## config.mk

```make
export PLATFORM = ihp-sg13g2
export DESIGN_NAME = spi_arbiter
export DESIGN_NICKNAME = d
export VERILOG_FILES = /design/src/rtl/spi_arbiter_pkg.sv /design/src/rtl/spi_arbiter_rr_priority_picker.sv /design/src/rtl/spi_arbiter.sv
export SDC_FILE = /design/constraint.sdc
export NUM_CORES = 1
export LEC_CHECK = 0
export BUFFER_PORTS_ARGS = -buffer_cell sg13g2_buf_4
export CAP_MARGIN = 10
export CORE_ASPECT_RATIO = 1.75
export CORE_MARGIN = 25
export CORE_UTILIZATION = 35
export DETAILED_ROUTE_END_ITERATION = 16
export GPL_TIMING_DRIVEN = 1
export RECOVER_POWER = 100
export SETUP_SLACK_MARGIN = 0.2
export SYNTH_ARGS = -nofsm -noshare
export SYNTH_HDL_FRONTEND = slang
export SYNTH_SLANG_ARGS = --single-unit
```

## constraint.sdc

```tcl
create_clock -name i_Clk -period 1 [get_ports i_Clk]
set_input_delay 0.15 -clock i_Clk [delete_from_list [all_inputs] [get_ports i_Clk]]
set_output_delay 0.15 -clock i_Clk [all_outputs]
set_load 0.02 [all_outputs]
```

## src/rtl/spi_arbiter_pkg.sv

```systemverilog
// Shared types and helpers for the SPI requester arbiter.
package spi_arbiter_pkg;

   typedef enum logic [1:0] {
      ST_IDLE      = 2'd0,
      ST_ISSUE     = 2'd1,
      ST_WAIT_BUSY = 2'd2,
      ST_TRANSFER  = 2'd3
   } state_e;

   localparam int unsigned CNT_W = 8;

   // Width of an index into n requesters, never narrower than one bit.
   function automatic int unsigned owner_w(input int unsigned n);
      return (n > 1) ? $clog2(n) : 1;
   endfunction

endpackage

```

## src/rtl/spi_arbiter_rr_priority_picker.sv

```systemverilog
// Round-robin search: first set request at or above the pointer, wrapping to 0.
module rr_priority_picker
   import spi_arbiter_pkg::*;
#(
   parameter  int unsigned NUM_REQ = 3,
   localparam int unsigned IW      = owner_w(NUM_REQ)
) (
   input  logic [NUM_REQ-1:0] req_i,
   input  logic [IW-1:0]      ptr_i,
   output logic               valid_o_c,
   output logic [IW-1:0]      idx_o_c
);

   logic [IW:0]   cand;
   logic [IW-1:0] cand_idx;

   always_comb begin
      valid_o_c = 1'b0;
      idx_o_c   = '0;
      cand      = '0;
      cand_idx  = '0;
      for (int unsigned k = 0; k < NUM_REQ; k++) begin
         cand = {1'b0, ptr_i} + (IW+1)'(k);
         if (cand >= (IW+1)'(NUM_REQ)) begin
            cand = cand - (IW+1)'(NUM_REQ);
         end
         cand_idx = IW'(cand);
         if (!valid_o_c && req_i[cand_idx]) begin
            valid_o_c = 1'b1;
            idx_o_c   = cand_idx;
         end
      end
   end

endmodule

```

## src/rtl/spi_arbiter.sv

```systemverilog
// Round-robin arbiter granting one requester at a time access to an SPI serializer,
// with a start-of-transfer timeout when the serializer never goes busy.
module spi_arbiter
   import spi_arbiter_pkg::*;
#(
   parameter  int unsigned NUM_REQ       = 3,
   parameter  int unsigned DATA_WIDTH    = 16,
   parameter  int unsigned START_TIMEOUT = 15,
   localparam int unsigned OW            = owner_w(NUM_REQ)
) (
   input  logic                                i_Clk,
   input  logic                                i_Rst_n,
   input  logic [NUM_REQ-1:0]                  i_Req,
   input  logic [NUM_REQ-1:0][DATA_WIDTH-1:0]  i_Data,
   output logic [NUM_REQ-1:0]                  o_Grant,
   output logic [NUM_REQ-1:0]                  o_Done,
   output logic                                o_Err,
   output logic                                o_Data_Valid,
   output logic [DATA_WIDTH-1:0]               o_Data,
   input  logic                                i_Busy,
   output logic [OW-1:0]                       o_Owner
);

   state_e                  state_q, state_d;
   logic [OW-1:0]           ptr_q, ptr_d;
   logic [CNT_W-1:0]        cnt_q, cnt_d;
   logic [NUM_REQ-1:0]      grant_q, grant_d;
   logic [NUM_REQ-1:0]      done_q, done_d;
   logic                    err_q, err_d;
   logic                    dv_q, dv_d;
   logic [DATA_WIDTH-1:0]   data_q, data_d;
   logic [OW-1:0]           owner_q, owner_d;

   logic                    pick_valid_c;
   logic [OW-1:0]           pick_idx_c;
   logic [OW:0]             ptr_inc_c;

   rr_priority_picker #(
      .NUM_REQ (NUM_REQ)
   ) u_picker (
      .req_i     (i_Req),
      .ptr_i     (ptr_q),
      .valid_o_c (pick_valid_c),
      .idx_o_c   (pick_idx_c)
   );

   assign ptr_inc_c = (OW+1)'(pick_idx_c) + (OW+1)'(1);

   // Next-state and registered-output logic.
   always_comb begin
      state_d = state_q;
      ptr_d   = ptr_q;
      cnt_d   = cnt_q;
      grant_d = '0;
      done_d  = '0;
      err_d   = 1'b0;
      dv_d    = 1'b0;
      data_d  = data_q;
      owner_d = owner_q;

      case (state_q)
         ST_IDLE: begin
            if (!i_Busy && pick_valid_c) begin
               data_d  = i_Data[pick_idx_c];
               owner_d = pick_idx_c;
               grant_d = NUM_REQ'(1) << pick_idx_c;
               dv_d    = 1'b1;
               ptr_d   = (ptr_inc_c == (OW+1)'(NUM_REQ)) ? '0 : OW'(ptr_inc_c);
               state_d = ST_ISSUE;
            end
         end
         ST_ISSUE: begin
            cnt_d   = '0;
            state_d = ST_WAIT_BUSY;
         end
         ST_WAIT_BUSY: begin
            if (i_Busy) begin
               cnt_d   = '0;
               state_d = ST_TRANSFER;
            end else if (cnt_q == CNT_W'(START_TIMEOUT - 1)) begin
               cnt_d   = '0;
               err_d   = 1'b1;
               state_d = ST_IDLE;
            end else begin
               cnt_d = cnt_q + CNT_W'(1);
            end
         end
         ST_TRANSFER: begin
            if (!i_Busy) begin
               done_d  = NUM_REQ'(1) << owner_q;
               state_d = ST_IDLE;
            end
         end
         default: state_d = ST_IDLE;
      endcase
   end

   always_ff @(posedge i_Clk or negedge i_Rst_n) begin
      if (!i_Rst_n) begin
         state_q <= ST_IDLE;
         ptr_q   <= '0;
         cnt_q   <= '0;
         grant_q <= '0;
         done_q  <= '0;
         err_q   <= 1'b0;
         dv_q    <= 1'b0;
         data_q  <= '0;
         owner_q <= '0;
      end else begin
         state_q <= state_d;
         ptr_q   <= ptr_d;
         cnt_q   <= cnt_d;
         grant_q <= grant_d;
         done_q  <= done_d;
         err_q   <= err_d;
         dv_q    <= dv_d;
         data_q  <= data_d;
         owner_q <= owner_d;
      end
   end

   assign o_Grant      = grant_q;
   assign o_Done       = done_q;
   assign o_Err        = err_q;
   assign o_Data_Valid = dv_q;
   assign o_Data       = data_q;
   assign o_Owner      = owner_q;

endmodule

```

==> results.yml, run 1 <==
outcome:
  outcome: "finished with violations"
  violations: "negative setup slack"
yosys:
  syn_avg_cell_area_sq_um: 15.17
  synthTopCellsByArea: "dfrbpq_1, o21ai_1, nand2_1"
  syn_nets: 295
  yosys_warnings: 1
  synth_cell_type_count: 27
  ys_seq_area_frac: 0.4958
  synthFlopType: "dfrbpq_1"
  synthTopCellsByCount: "o21ai_1, dfrbpq_1, nand2_1"
  syn_inst: 241
  synth.most_common_cell: "o21ai_1"
  ys_ff_latch: 37
  yosys.area.top_type: "dfrbpq_1"
  yosysTopAreaCellShare: 0.4958
  syn-cell-area_sq_um: 3656
global_routing:
  grt_pass1_wl_mm: 15.06
  antenna_found_initial: 0
  overflow: 0
  grt_start_max_net_pins: 9
  grt_use_total: 0.06080
  grt_pass1_vias: 2131
route:
  drt-vias-per-instance: 5.625
  post_drt_wl_per_cell_um: 26.89
  routed_wl_mm: 10.54
  final_antenna_net_count: 0
  drtPass1Iterations: 4
  drc: 0
  num_vias: 2205
  wl_metal2_mm: 6.523
  dr_wl_metal3_mm: 3.525
  metal4_wirelength_um: 491
  drt_first_iter_violations: 144
flow_run:
  cap_violations: 0
setup_path:
  crit_chain: "nand3b_1 -> and3_2 -> buf_8 -> o21ai_1 -> o21ai_1 -> o21ai_1"
  cp.required_ps: 1100
  cp.arrival_ps: 1120
  worstSetupEndpointType: "register"
  cp_slowest_cell: "dfrbpq_2"
  worstSetupStartpointType: "register"
  cpPeakStageDelay_ps: 210
  setup.worst_path.class: "reg -> reg"
  crit_family: "simple AND/OR/NAND/NOR gates"
  cp_common_cell: "o21ai_1"
  ff2ff_setup_slack_ps: -20
  regToRegStartpoint: "ptr_q[0]$_DFFE_PN0P_"
  critical_path_buf_inv_count: 1
  worstPathMaxFanout: 8
  r2r_end: "o_Data[11]$_DFFE_PN0P_"
  worstRegToRegCells: 6
hold_path:
  hold_path.class: "in -> reg"
  holdPathStages: 3
  hold-path-endpoint: "o_Owner[0]$_DFFE_PN0P_"
  min_from: "i_Req[1]"
finish:
  drive_above_1_share: 0.3061
  n_fill_cell: 607
  final_cells: 392
  nets: 441
  ff_latch_area_sq_um: 1829
  antenna_cells: 0
  area_growth_pct: 51.66
  multiInputGateArea_sq_um: 1575
sta:
  holdWs_ps: 131.1
  rsz0062_at_grt: "yes"
  slew_headroom: 0.9020
  worst_slack_ps: -21.39
  fin_crit_sh: 1.021
  drv_slew: 0
  period_minus_slack_ps: 1021
  fmaxAchievable_ghz: 0.9791
  setup_viol: 3
  fin_skew_ps: 10.26
  tightestPinTransition_ps: 245.7
  drv_fanout: 0
  finalHoldViolations: 0
cts:
  cts_tree: "done"
  cts_num_sinks: 37
  ctsHoldBuffers: 0
  insertion_delay_ps: 230
  cts-root-buf: "buf_4"
  cts.reportedPaths.clkPinSlew_ps: 40
  cts_max_path_buffers: 2
  cts-buffers-inserted: 9
  htree_levels: 3
floorplan:
  die_w_um: 127.3
  rows: 35
  core_area_sq_um: 10160
  start_util: 0.3598
  well_tap_count: 0
  die_height_um: 185.2
  io-pin-count: 80
  dieArea_sq_um: 23570
place:
  portBuffers: 79
  placed_cells: 342
  dp_hpwl_mm: 7.865
  dp_slack_ps: -35.48
  place_congestion: 0.5179
pwr:
  pwr-share-comb: 0.380
  p_clk_frac: 0.128
  power_leakage_uw: 0.3263
  p_int_uw: 4056
  power_density_nw_per_um2: 1039
  ir_drop_mv: 12.32
  swShare: 0.2960
  p_seq_frac: 0.492
  net-switching-power_uw: 1706
-- metal layers --
layer	vias up	track usage	share of wire
Metal5	-	0	0
Metal4	0	0	0.047
Metal3	72	0.07447	0.33
Metal2	989	0.1814	0.62
Metal1	1144	-	-
-- logic make-up (layout without fill, tap and decap cells) --
kind of cell,Yosys count,in the layout,share of synthesized area
xor+xnor,1,1,0.003970
buf+inv,38,189,0.09628
compound gates,90,90,0.2268
flops,37,37,0.4958
simple gates,75,75,0.1772
-- cell type report --
class / count / area share
clock buffer: 13 / 0.02880
clock inverter: 3 / 0.002945
inverter: 24 / 0.02585
multi-input combinational: 166 / 0.2840
sequential: 37 / 0.3298
timing repair buffer: 149 / 0.3285
-- flip-flops by register name, summed over array words and instances, names as in the netlist --
name	flops
ptr_q	1
o_Grant	3
o_Err	1
o_Owner	2
o_Data_Valid	1
cnt_q	8
o_Done	3
state_q	2
o_Data	16
-- layout by cell type, fill, tap and decap left out, types with 2 or more instances in the layout --
cell	instances
buf_1	72
and2_1	2
nand3_1	6
buf_16	3
a21o_1	2
buf_8	12
o21ai_1	80
nand4_1	3
a21oi_1	2
dfrbpq_1	28
a21oi_2	3
nor2b_1	3
nor2_2	4
nor2_1	7
nor3_2	5
nand2b_2	2
and3_2	2
buf_2	9
a22oi_1	3
nand2b_1	5
nand2_2	3
buf_4	66
nor3_1	5
dfrbpq_2	9
nand2_1	23
inv_1	26
-- tightest hold or removal path, stage by stage --
cell     delay, ps
buf_4           70
nand2_1         40
a22oi_1         50
-- timing repair --
item | CTS | global route
setup buffers | 27 | 7
gates resized for setup | 34 | 23
pin swaps | 27 | 13
setup endpoints to repair | 32 | 35
-- worst max-delay path by stage --
| stage | start | endpoint | slack, ps | cells after the start |
|---|---|---|---|---|
| 2_1_floorplan | o_Owner[0]$_DFFE_PN0P_ | o_Data[7]$_DFFE_PN0P_ | 100 | 7 |
| 3_3_place_gp | ptr_q[0]$_DFFE_PN0P_ | o_Data[13]$_DFFE_PN0P_ | 10 | 6 |
| 3_5_place_dp | o_Owner[0]$_DFFE_PN0P_ | o_Data[11]$_DFFE_PN0P_ | -40 | 7 |
| 4_1_cts | o_Owner[0]$_DFFE_PN0P_ | o_Data[11]$_DFFE_PN0P_ | 30 | 7 |
| 5_1_grt | ptr_q[0]$_DFFE_PN0P_ | o_Data[8]$_DFFE_PN0P_ | -60 | 8 |
| 6_report | ptr_q[0]$_DFFE_PN0P_ | o_Data[11]$_DFFE_PN0P_ | -20 | 6 |
-- per-stage QoR --
step	cell area (sq um)	utilization	total power [uW]	TNS, ps
6_report	5545	0.5457	5762	-36.87
5_1_grt	5545	0.5457	6081	-605.6
3_5_place_dp	5004	0.4925	4845	-114.6
4_1_cts	5577	0.5489	5860	0
2_1_floorplan	3696	-	3947	0
3_3_place_gp	5004	0.4925	4814	0
-- power by group through the flow --
stage | registers [uW] | clock network (uW) | logic, uW
5_1_grt | 2870 | 834 | 2380
3_5_place_dp | 2890 | 0 | 1950
3_3_place_gp | 2880 | 0 | 1930
4_1_cts | 2860 | 753 | 2250
2_1_floorplan | 3030 | 0 | 914
6_report | 2840 | 740 | 2190
(Power assumes the default switching activity.)
==> inputs of run 2 (changes only) <==
--- a/config.mk
+++ b/config.mk
@@ -10,7 +10,8 @@
 export CORE_ASPECT_RATIO = 1.75
 export CORE_MARGIN = 25
-export CORE_UTILIZATION = 35
+export CORE_UTILIZATION = 46
 export DETAILED_ROUTE_END_ITERATION = 16
 export GPL_TIMING_DRIVEN = 1
+export PLACE_DENSITY = 0.9
 export RECOVER_POWER = 100
 export SETUP_SLACK_MARGIN = 0.2
==> constraint.sdc (replaced) <==
create_clock -name i_Clk -period 1 [get_ports i_Clk]
set_input_delay 0.05 -clock i_Clk [delete_from_list [all_inputs] [get_ports i_Clk]]
set_output_delay 0.05 -clock i_Clk [all_outputs]
set_load 0.02 [all_outputs]
==> run 2 against run 1 <==
  * The flow still finishes with violations (negative setup slack)
  * Clock skew fell by 4.2 ps
  * Die area shrank 16%
  * Power decreased by 1.4%
  * Global-route usage rose by 1.3 points
  * Clock-buffer cell count decreased by 1
  * Sequential share of layout area up 1.4 points
  * Setup slack improved by 15 ps
  * Combinational power shrank 4%
  * Sequential power barely moved
  * Design area down 4.1%
==> results.yml, run 2 (synthesized netlist as in run 1, its figures left out) <==
global_routing:
  grt_use_total: 0.07393
  grt_pass1_vias: 2119
  antenna_found_initial: 0
  grt_pass1_wl_mm: 15.52
  grt_start_max_net_pins: 9
  overflow: 0
floorplan:
  rows: 30
  die_height_um: 167.9
  core_area_sq_um: 7566
  start_util: 0.4832
  well_tap_count: 0
  die_w_um: 117.4
  dieArea_sq_um: 19710
  io-pin-count: 80
hold_path:
  hold-path-endpoint: "o_Owner[0]$_DFFE_PN0P_"
  hold_path.class: "in -> reg"
  min_from: "i_Req[1]"
  holdPathStages: 3
route:
  post_drt_wl_per_cell_um: 28.90
  drc: 0
  drt_first_iter_violations: 211
  routed_wl_mm: 11.10
  final_antenna_net_count: 0
  drtPass1Iterations: 4
  num_vias: 2377
  drt-vias-per-instance: 6.190
pwr:
  net-switching-power_uw: 1749
  ir_drop_mv: 9.125
  p_int_uw: 3933
  power_density_nw_per_um2: 1068
  p_seq_frac: 0.500
  total_power_uw: 5682
  swShare: 0.3078
  p_clk_frac: 0.128
  power_leakage_uw: 0.1843
  pwr-share-comb: 0.372
place:
  place_congestion: 0.4980
  portBuffers: 79
  dp_hpwl_mm: 8.035
  place_area_sq_um: 4850
cts:
  insertion_delay_ps: 220
  cts_num_sinks: 37
  cts.reportedPaths.clkPinSlew_ps: 40
  cts_tree: "done"
  htree_levels: 3
  ctsHoldBuffers: 0
  cts-root-buf: "buf_4"
  cts_max_path_buffers: 2
  cts-buffers-inserted: 9
setup_path:
  regToRegStartpoint: "ptr_q[0]$_DFFE_PN0P_"
  cpPeakStageDelay_ps: 210
  setup.worst_path.class: "reg -> reg"
  cp.required_ps: 1110
  worstRegToRegCells: 7
  r2r_end: "o_Data[5]$_DFFE_PN0P_"
  cp.arrival_ps: 1120
  critical_path_buf_inv_count: 3
  cp_common_cell: "o21ai_1"
  crit_family: "buffers and inverters"
  worstPathMaxFanout: 8
  worstSetupEndpointType: "register"
  worstSetupStartpointType: "register"
  ff2ff_setup_slack_ps: -7
  crit_chain: "buf_2 -> nand2b_1 -> nand3_1 -> buf_4 -> buf_16 -> o21ai_1 -> o21ai_1"
  cp_slowest_cell: "dfrbpq_2"
sta:
  finalHoldViolations: 0
  period_minus_slack_ps: 1007
  fin_crit_sh: 1.007
  fin_skew_ps: 6.090
  drv_slew: 0
  rsz0062_at_grt: "yes"
  drv_fanout: 0
  fmaxAchievable_ghz: 0.9933
  worst_slack_ps: -6.733
  tightestPinTransition_ps: 237.1
  setup_viol: 1
  slew_headroom: 0.9054
  fin_setup_tns_ps: -6.733
finish:
  nets: 434
  stdcell_area_sq_um: 5318
  final_cell_mix: "o21ai_1, buf_1, buf_4"
  area_growth_pct: 45.46
  layout_commonest_cell: "o21ai_1"
  antenna_cells: 0
  largest_register_ffs: 16
  drive_above_1_share: 0.3177
outcome:
  outcome: "finished with violations"
  violations: "negative setup slack"
flow_run:
  cap_violations: 0
run 2: changes by cell type in the layout (fill, tap and decap cells not counted), sizes merged:
cell  delta
buf      -8
run 2: how the worst max path moves through the flow:
stage / startpoint / to / slack, ps / cells past startpoint
after detailed placement: ptr_q[0]$_DFFE_PN0P_ / o_Data[13]$_DFFE_PN0P_ / -40 / 6
after floorplan: o_Owner[0]$_DFFE_PN0P_ / o_Data[7]$_DFFE_PN0P_ / 100 / 7
final: ptr_q[0]$_DFFE_PN0P_ / o_Data[5]$_DFFE_PN0P_ / -7 / 7
after global placement: ptr_q[0]$_DFFE_PN0P_ / o_Data[12]$_DFFE_PN0P_ / 30 / 6
after global routing: ptr_q[0]$_DFFE_PN0P_ / o_Data[5]$_DFFE_PN0P_ / -90 / 7
after CTS: o_Owner[0]$_DFFE_PN0P_ / o_Data[15]$_DFFE_PN0P_ / 10 / 7
run 2: routing by layer:
layer	wire, um	global-route usage	up-vias
Metal1	-	-	1131
Metal2	6583	0.2318	1101
Metal3	3459	0.07954	145
Metal4	1055	0.003537	0
Metal5	0	0	-
run 2: worst register-to-register path, stage by stage, from the launching register on:
cell	delay, ps
dfrbpq_2	210
buf_2	90
nand2b_1	90
nand3_1	90
buf_4	110
buf_16	80
o21ai_1	140
o21ai_1	80
run 2: power by group through the flow:
| stage | combinational (uW) | sequential, uW | clock [uW] |
|---|---|---|---|
| final | 2110 | 2840 | 730 |
| after global routing | 2290 | 2870 | 813 |
| after CTS | 2040 | 2850 | 737 |
| after detailed placement | 1850 | 2900 | 0 |
| after global placement | 1790 | 2880 | 0 |
| after floorplan | 914 | 3030 | 0 |
run 2: area by class of cell:
type / instances / area (sq um)
fill: 358 / 2248
sequential: 37 / 1829
timing repair buffer: 142 / 1598
multi-input combinational: 166 / 1589
clock buffer: 12 / 152.4
inverter: 24 / 132.5
clock inverter: 3 / 16.33
run 2: per-stage QoR:
step	cells	hold WS [ps]	utilization	worst slack, ps
floorplan	241	147.0	-	104.0
global placement	332	248.9	0.6410	25.16
detailed placement	332	255.9	0.6410	-40.60
CTS	366	16.05	0.6909	13.84
global route	384	10.39	0.7029	-88.51
finish	384	24.39	0.7029	-6.733
run 2: repair_timing:
action	4_1_cts	5_1_grt
pin swaps	23	22
gates resized for setup	22	28
setup endpoints to repair	30	36
setup buffers	19	18
==> inputs of run 3 (changes only) <==
SETUP_SLACK_MARGIN = not set   (was 0.2)
==> run 3 against run 2 <==
  * The flow still finishes with violations (negative setup slack)
  * Sequential share of layout area is 1.6 points higher
  * Clock power decreased by 8.4%
  * Routed wire length fell by 9.9%
  * Fmax is 7.3% lower
  * Combinational power fell by 12%
  * Critical path depth did not move
  * Final cell count shrank 2.3%
  * Via count shrank 7.3%
  * First-iteration DRC count fell by 9.5%
  * Critical endpoint is now o_Data[4]$_DFFE_PN0P_
  * Largest power group unchanged
==> results.yml, run 3 (synthesized netlist as in run 1, its figures left out) <==
finish:
  area_growth_pct: 38.11
  largest_register_ffs: 16
  nets: 428
  final_cell_mix: "o21ai_1, buf_1, buf_4"
  layout_commonest_cell: "o21ai_1"
  antenna_cells: 0
  final_core_util: 0.6674
  drive_above_1_share: 0.2347
setup_path:
  cpPeakStageDelay_ps: 210
  worstSetupStartpointType: "register"
  worstPathMaxFanout: 6
  crit_chain: "buf_2 -> nand2b_2 -> a21oi_1 -> o21ai_1 -> buf_4 -> o21ai_1 -> o21ai_1"
  critical_path_buf_inv_count: 2
  cp.arrival_ps: 1170
  cp_common_cell: "o21ai_1"
  crit_family: "compound AO/OA/AOI/OAI gates"
  setup.worst_path.class: "reg -> reg"
  worstSetupEndpointType: "register"
  cp_slowest_cell: "dfrbpq_2"
  cp.required_ps: 1080
sta:
  fmaxAchievable_ghz: 0.9212
  rsz0062_at_grt: "yes"
  tightestPinTransition_ps: 235.4
  worst_slack_ps: -85.56
  setup_viol: 18
  finalHoldViolations: 0
  holdWs_ps: 18.87
  fin_crit_sh: 1.086
  drv_fanout: 0
  period_minus_slack_ps: 1086
  fin_skew_ps: 8.748
  slew_headroom: 0.9061
  drv_slew: 0
hold_path:
  hold_path.class: "in -> reg"
route:
  drtPass1Iterations: 4
  post_drt_wl_per_cell_um: 26.68
  drt-vias-per-instance: 5.875
  final_antenna_net_count: 0
  drc: 0
  routed_wl_mm: 10.00
  drt_first_iter_violations: 191
  num_vias: 2203
global_routing:
  grt_pass1_vias: 2069
  grt_use_total: 0.06925
  antenna_found_initial: 0
  grt_start_max_net_pins: 9
  grt_pass1_wl_mm: 14.77
  overflow: 0
place:
  place_congestion: 0.5271
  portBuffers: 79
  dp_hpwl_mm: 7.999
floorplan:
  die_height_um: 167.9
  core_area_sq_um: 7566
  rows: 30
  io-pin-count: 80
  die_w_um: 117.4
  dieArea_sq_um: 19710
  well_tap_count: 0
  start_util: 0.4832
flow_run:
  cap_violations: 0
cts:
  cts_tree: "done"
  cts_num_sinks: 37
  cts-buffers-inserted: 9
  htree_levels: 3
  cts-root-buf: "buf_4"
  cts.reportedPaths.clkPinSlew_ps: 50
  insertion_delay_ps: 230
  cts_max_path_buffers: 2
pwr:
  power_leakage_uw: 0.1943
  power_density_nw_per_um2: 1060
  ir_drop_mv: 11.67
outcome:
  violations: "negative setup slack"
  outcome: "finished with violations"
[run 3: cell types whose count changed in the layout (fill, tap and decap cells not counted), sizes merged]
cell and change:
buf -10, dlygate4sd3 +1
[run 3: layer usage]
metal	GRT usage	wire length [um]
Metal2	0.2101	6058
Metal4	0.0002358	651
Metal3	0.08225	3294
Metal5	0	0
[run 3: final timing paths]
| kind | startpoint | end | slack [ps] | cells after the start |
|---|---|---|---|---|
| setup / recovery | ptr_q[0]$_DFFE_PN0P_ | o_Data[4]$_DFFE_PN0P_ | -90 | 7 |
| hold / removal | i_Req[1] | o_Owner[0]$_DFFE_PN0P_ | 20 | 3 |
| setup reg to reg | ptr_q[0]$_DFFE_PN0P_ | o_Data[4]$_DFFE_PN0P_ | -90 | 7 |
| hold reg to reg | o_Data[6]$_DFFE_PN0P_ | o_Data[6]$_DFFE_PN0P_ | 290 | 2 |
| max in group asynchronous | i_Rst_n | o_Data[9]$_DFFE_PN0P_ | 240 | 3 |
| min in group asynchronous | i_Rst_n | o_Data[12]$_DFFE_PN0P_ | 450 | 2 |
[run 3: through the flow]
stage	worst slack (ps)	instance area [sq um]	power (uW)	instances	TNS, ps
2_1_floorplan	72.67	3656	3906	241	0
3_3_place_gp	-27.37	4864	4635	344	-33.53
3_5_place_dp	-105.1	4864	4715	344	-1071
4_1_cts	-16.81	5115	5474	367	-33.54
5_1_grt	-156.8	5049	5657	375	-2211
6_report	-85.56	5049	5353	375	-970.6
[run 3: final cells by class]
| cell class | instances | area (sq um) |
|---|---|---|
| inverter | 24 | 130.6 |
| fill | 372 | 2517 |
| timing repair buffer | 136 | 1433 |
| multi-input combinational | 166 | 1522 |
| sequential | 37 | 1816 |
| clock inverter | 3 | 16.33 |
| clock buffer | 9 | 130.6 |
[run 3: worst register-to-register path: cells and delay by family (launching register included)]
family                 cells  stage delay [ps]
and+or+nand+nor            1               50
buffers and inverters      2              250
AOI/OAI and AO/OA          4              430
DFF                        1              210
[run 3: what timing repair did]
action                                  in CTS  in global routing
pin swaps                                   16                 23
hold buffers                                 0                  1
gates resized for setup                      8                 16
setup buffers                               12                  8
cloned                                       0                  0
endpoints found under the setup margin      17                 24
hold endpoints to repair                     0                  1
[run 3: where the power goes]
| group | internal [uW] | switching [uW] | total (uW) |
|---|---|---|---|
| registers | 2640 | 180 | 2820 |
| logic | 744 | 1120 | 1860 |
| clock network | 338 | 331 | 669 |
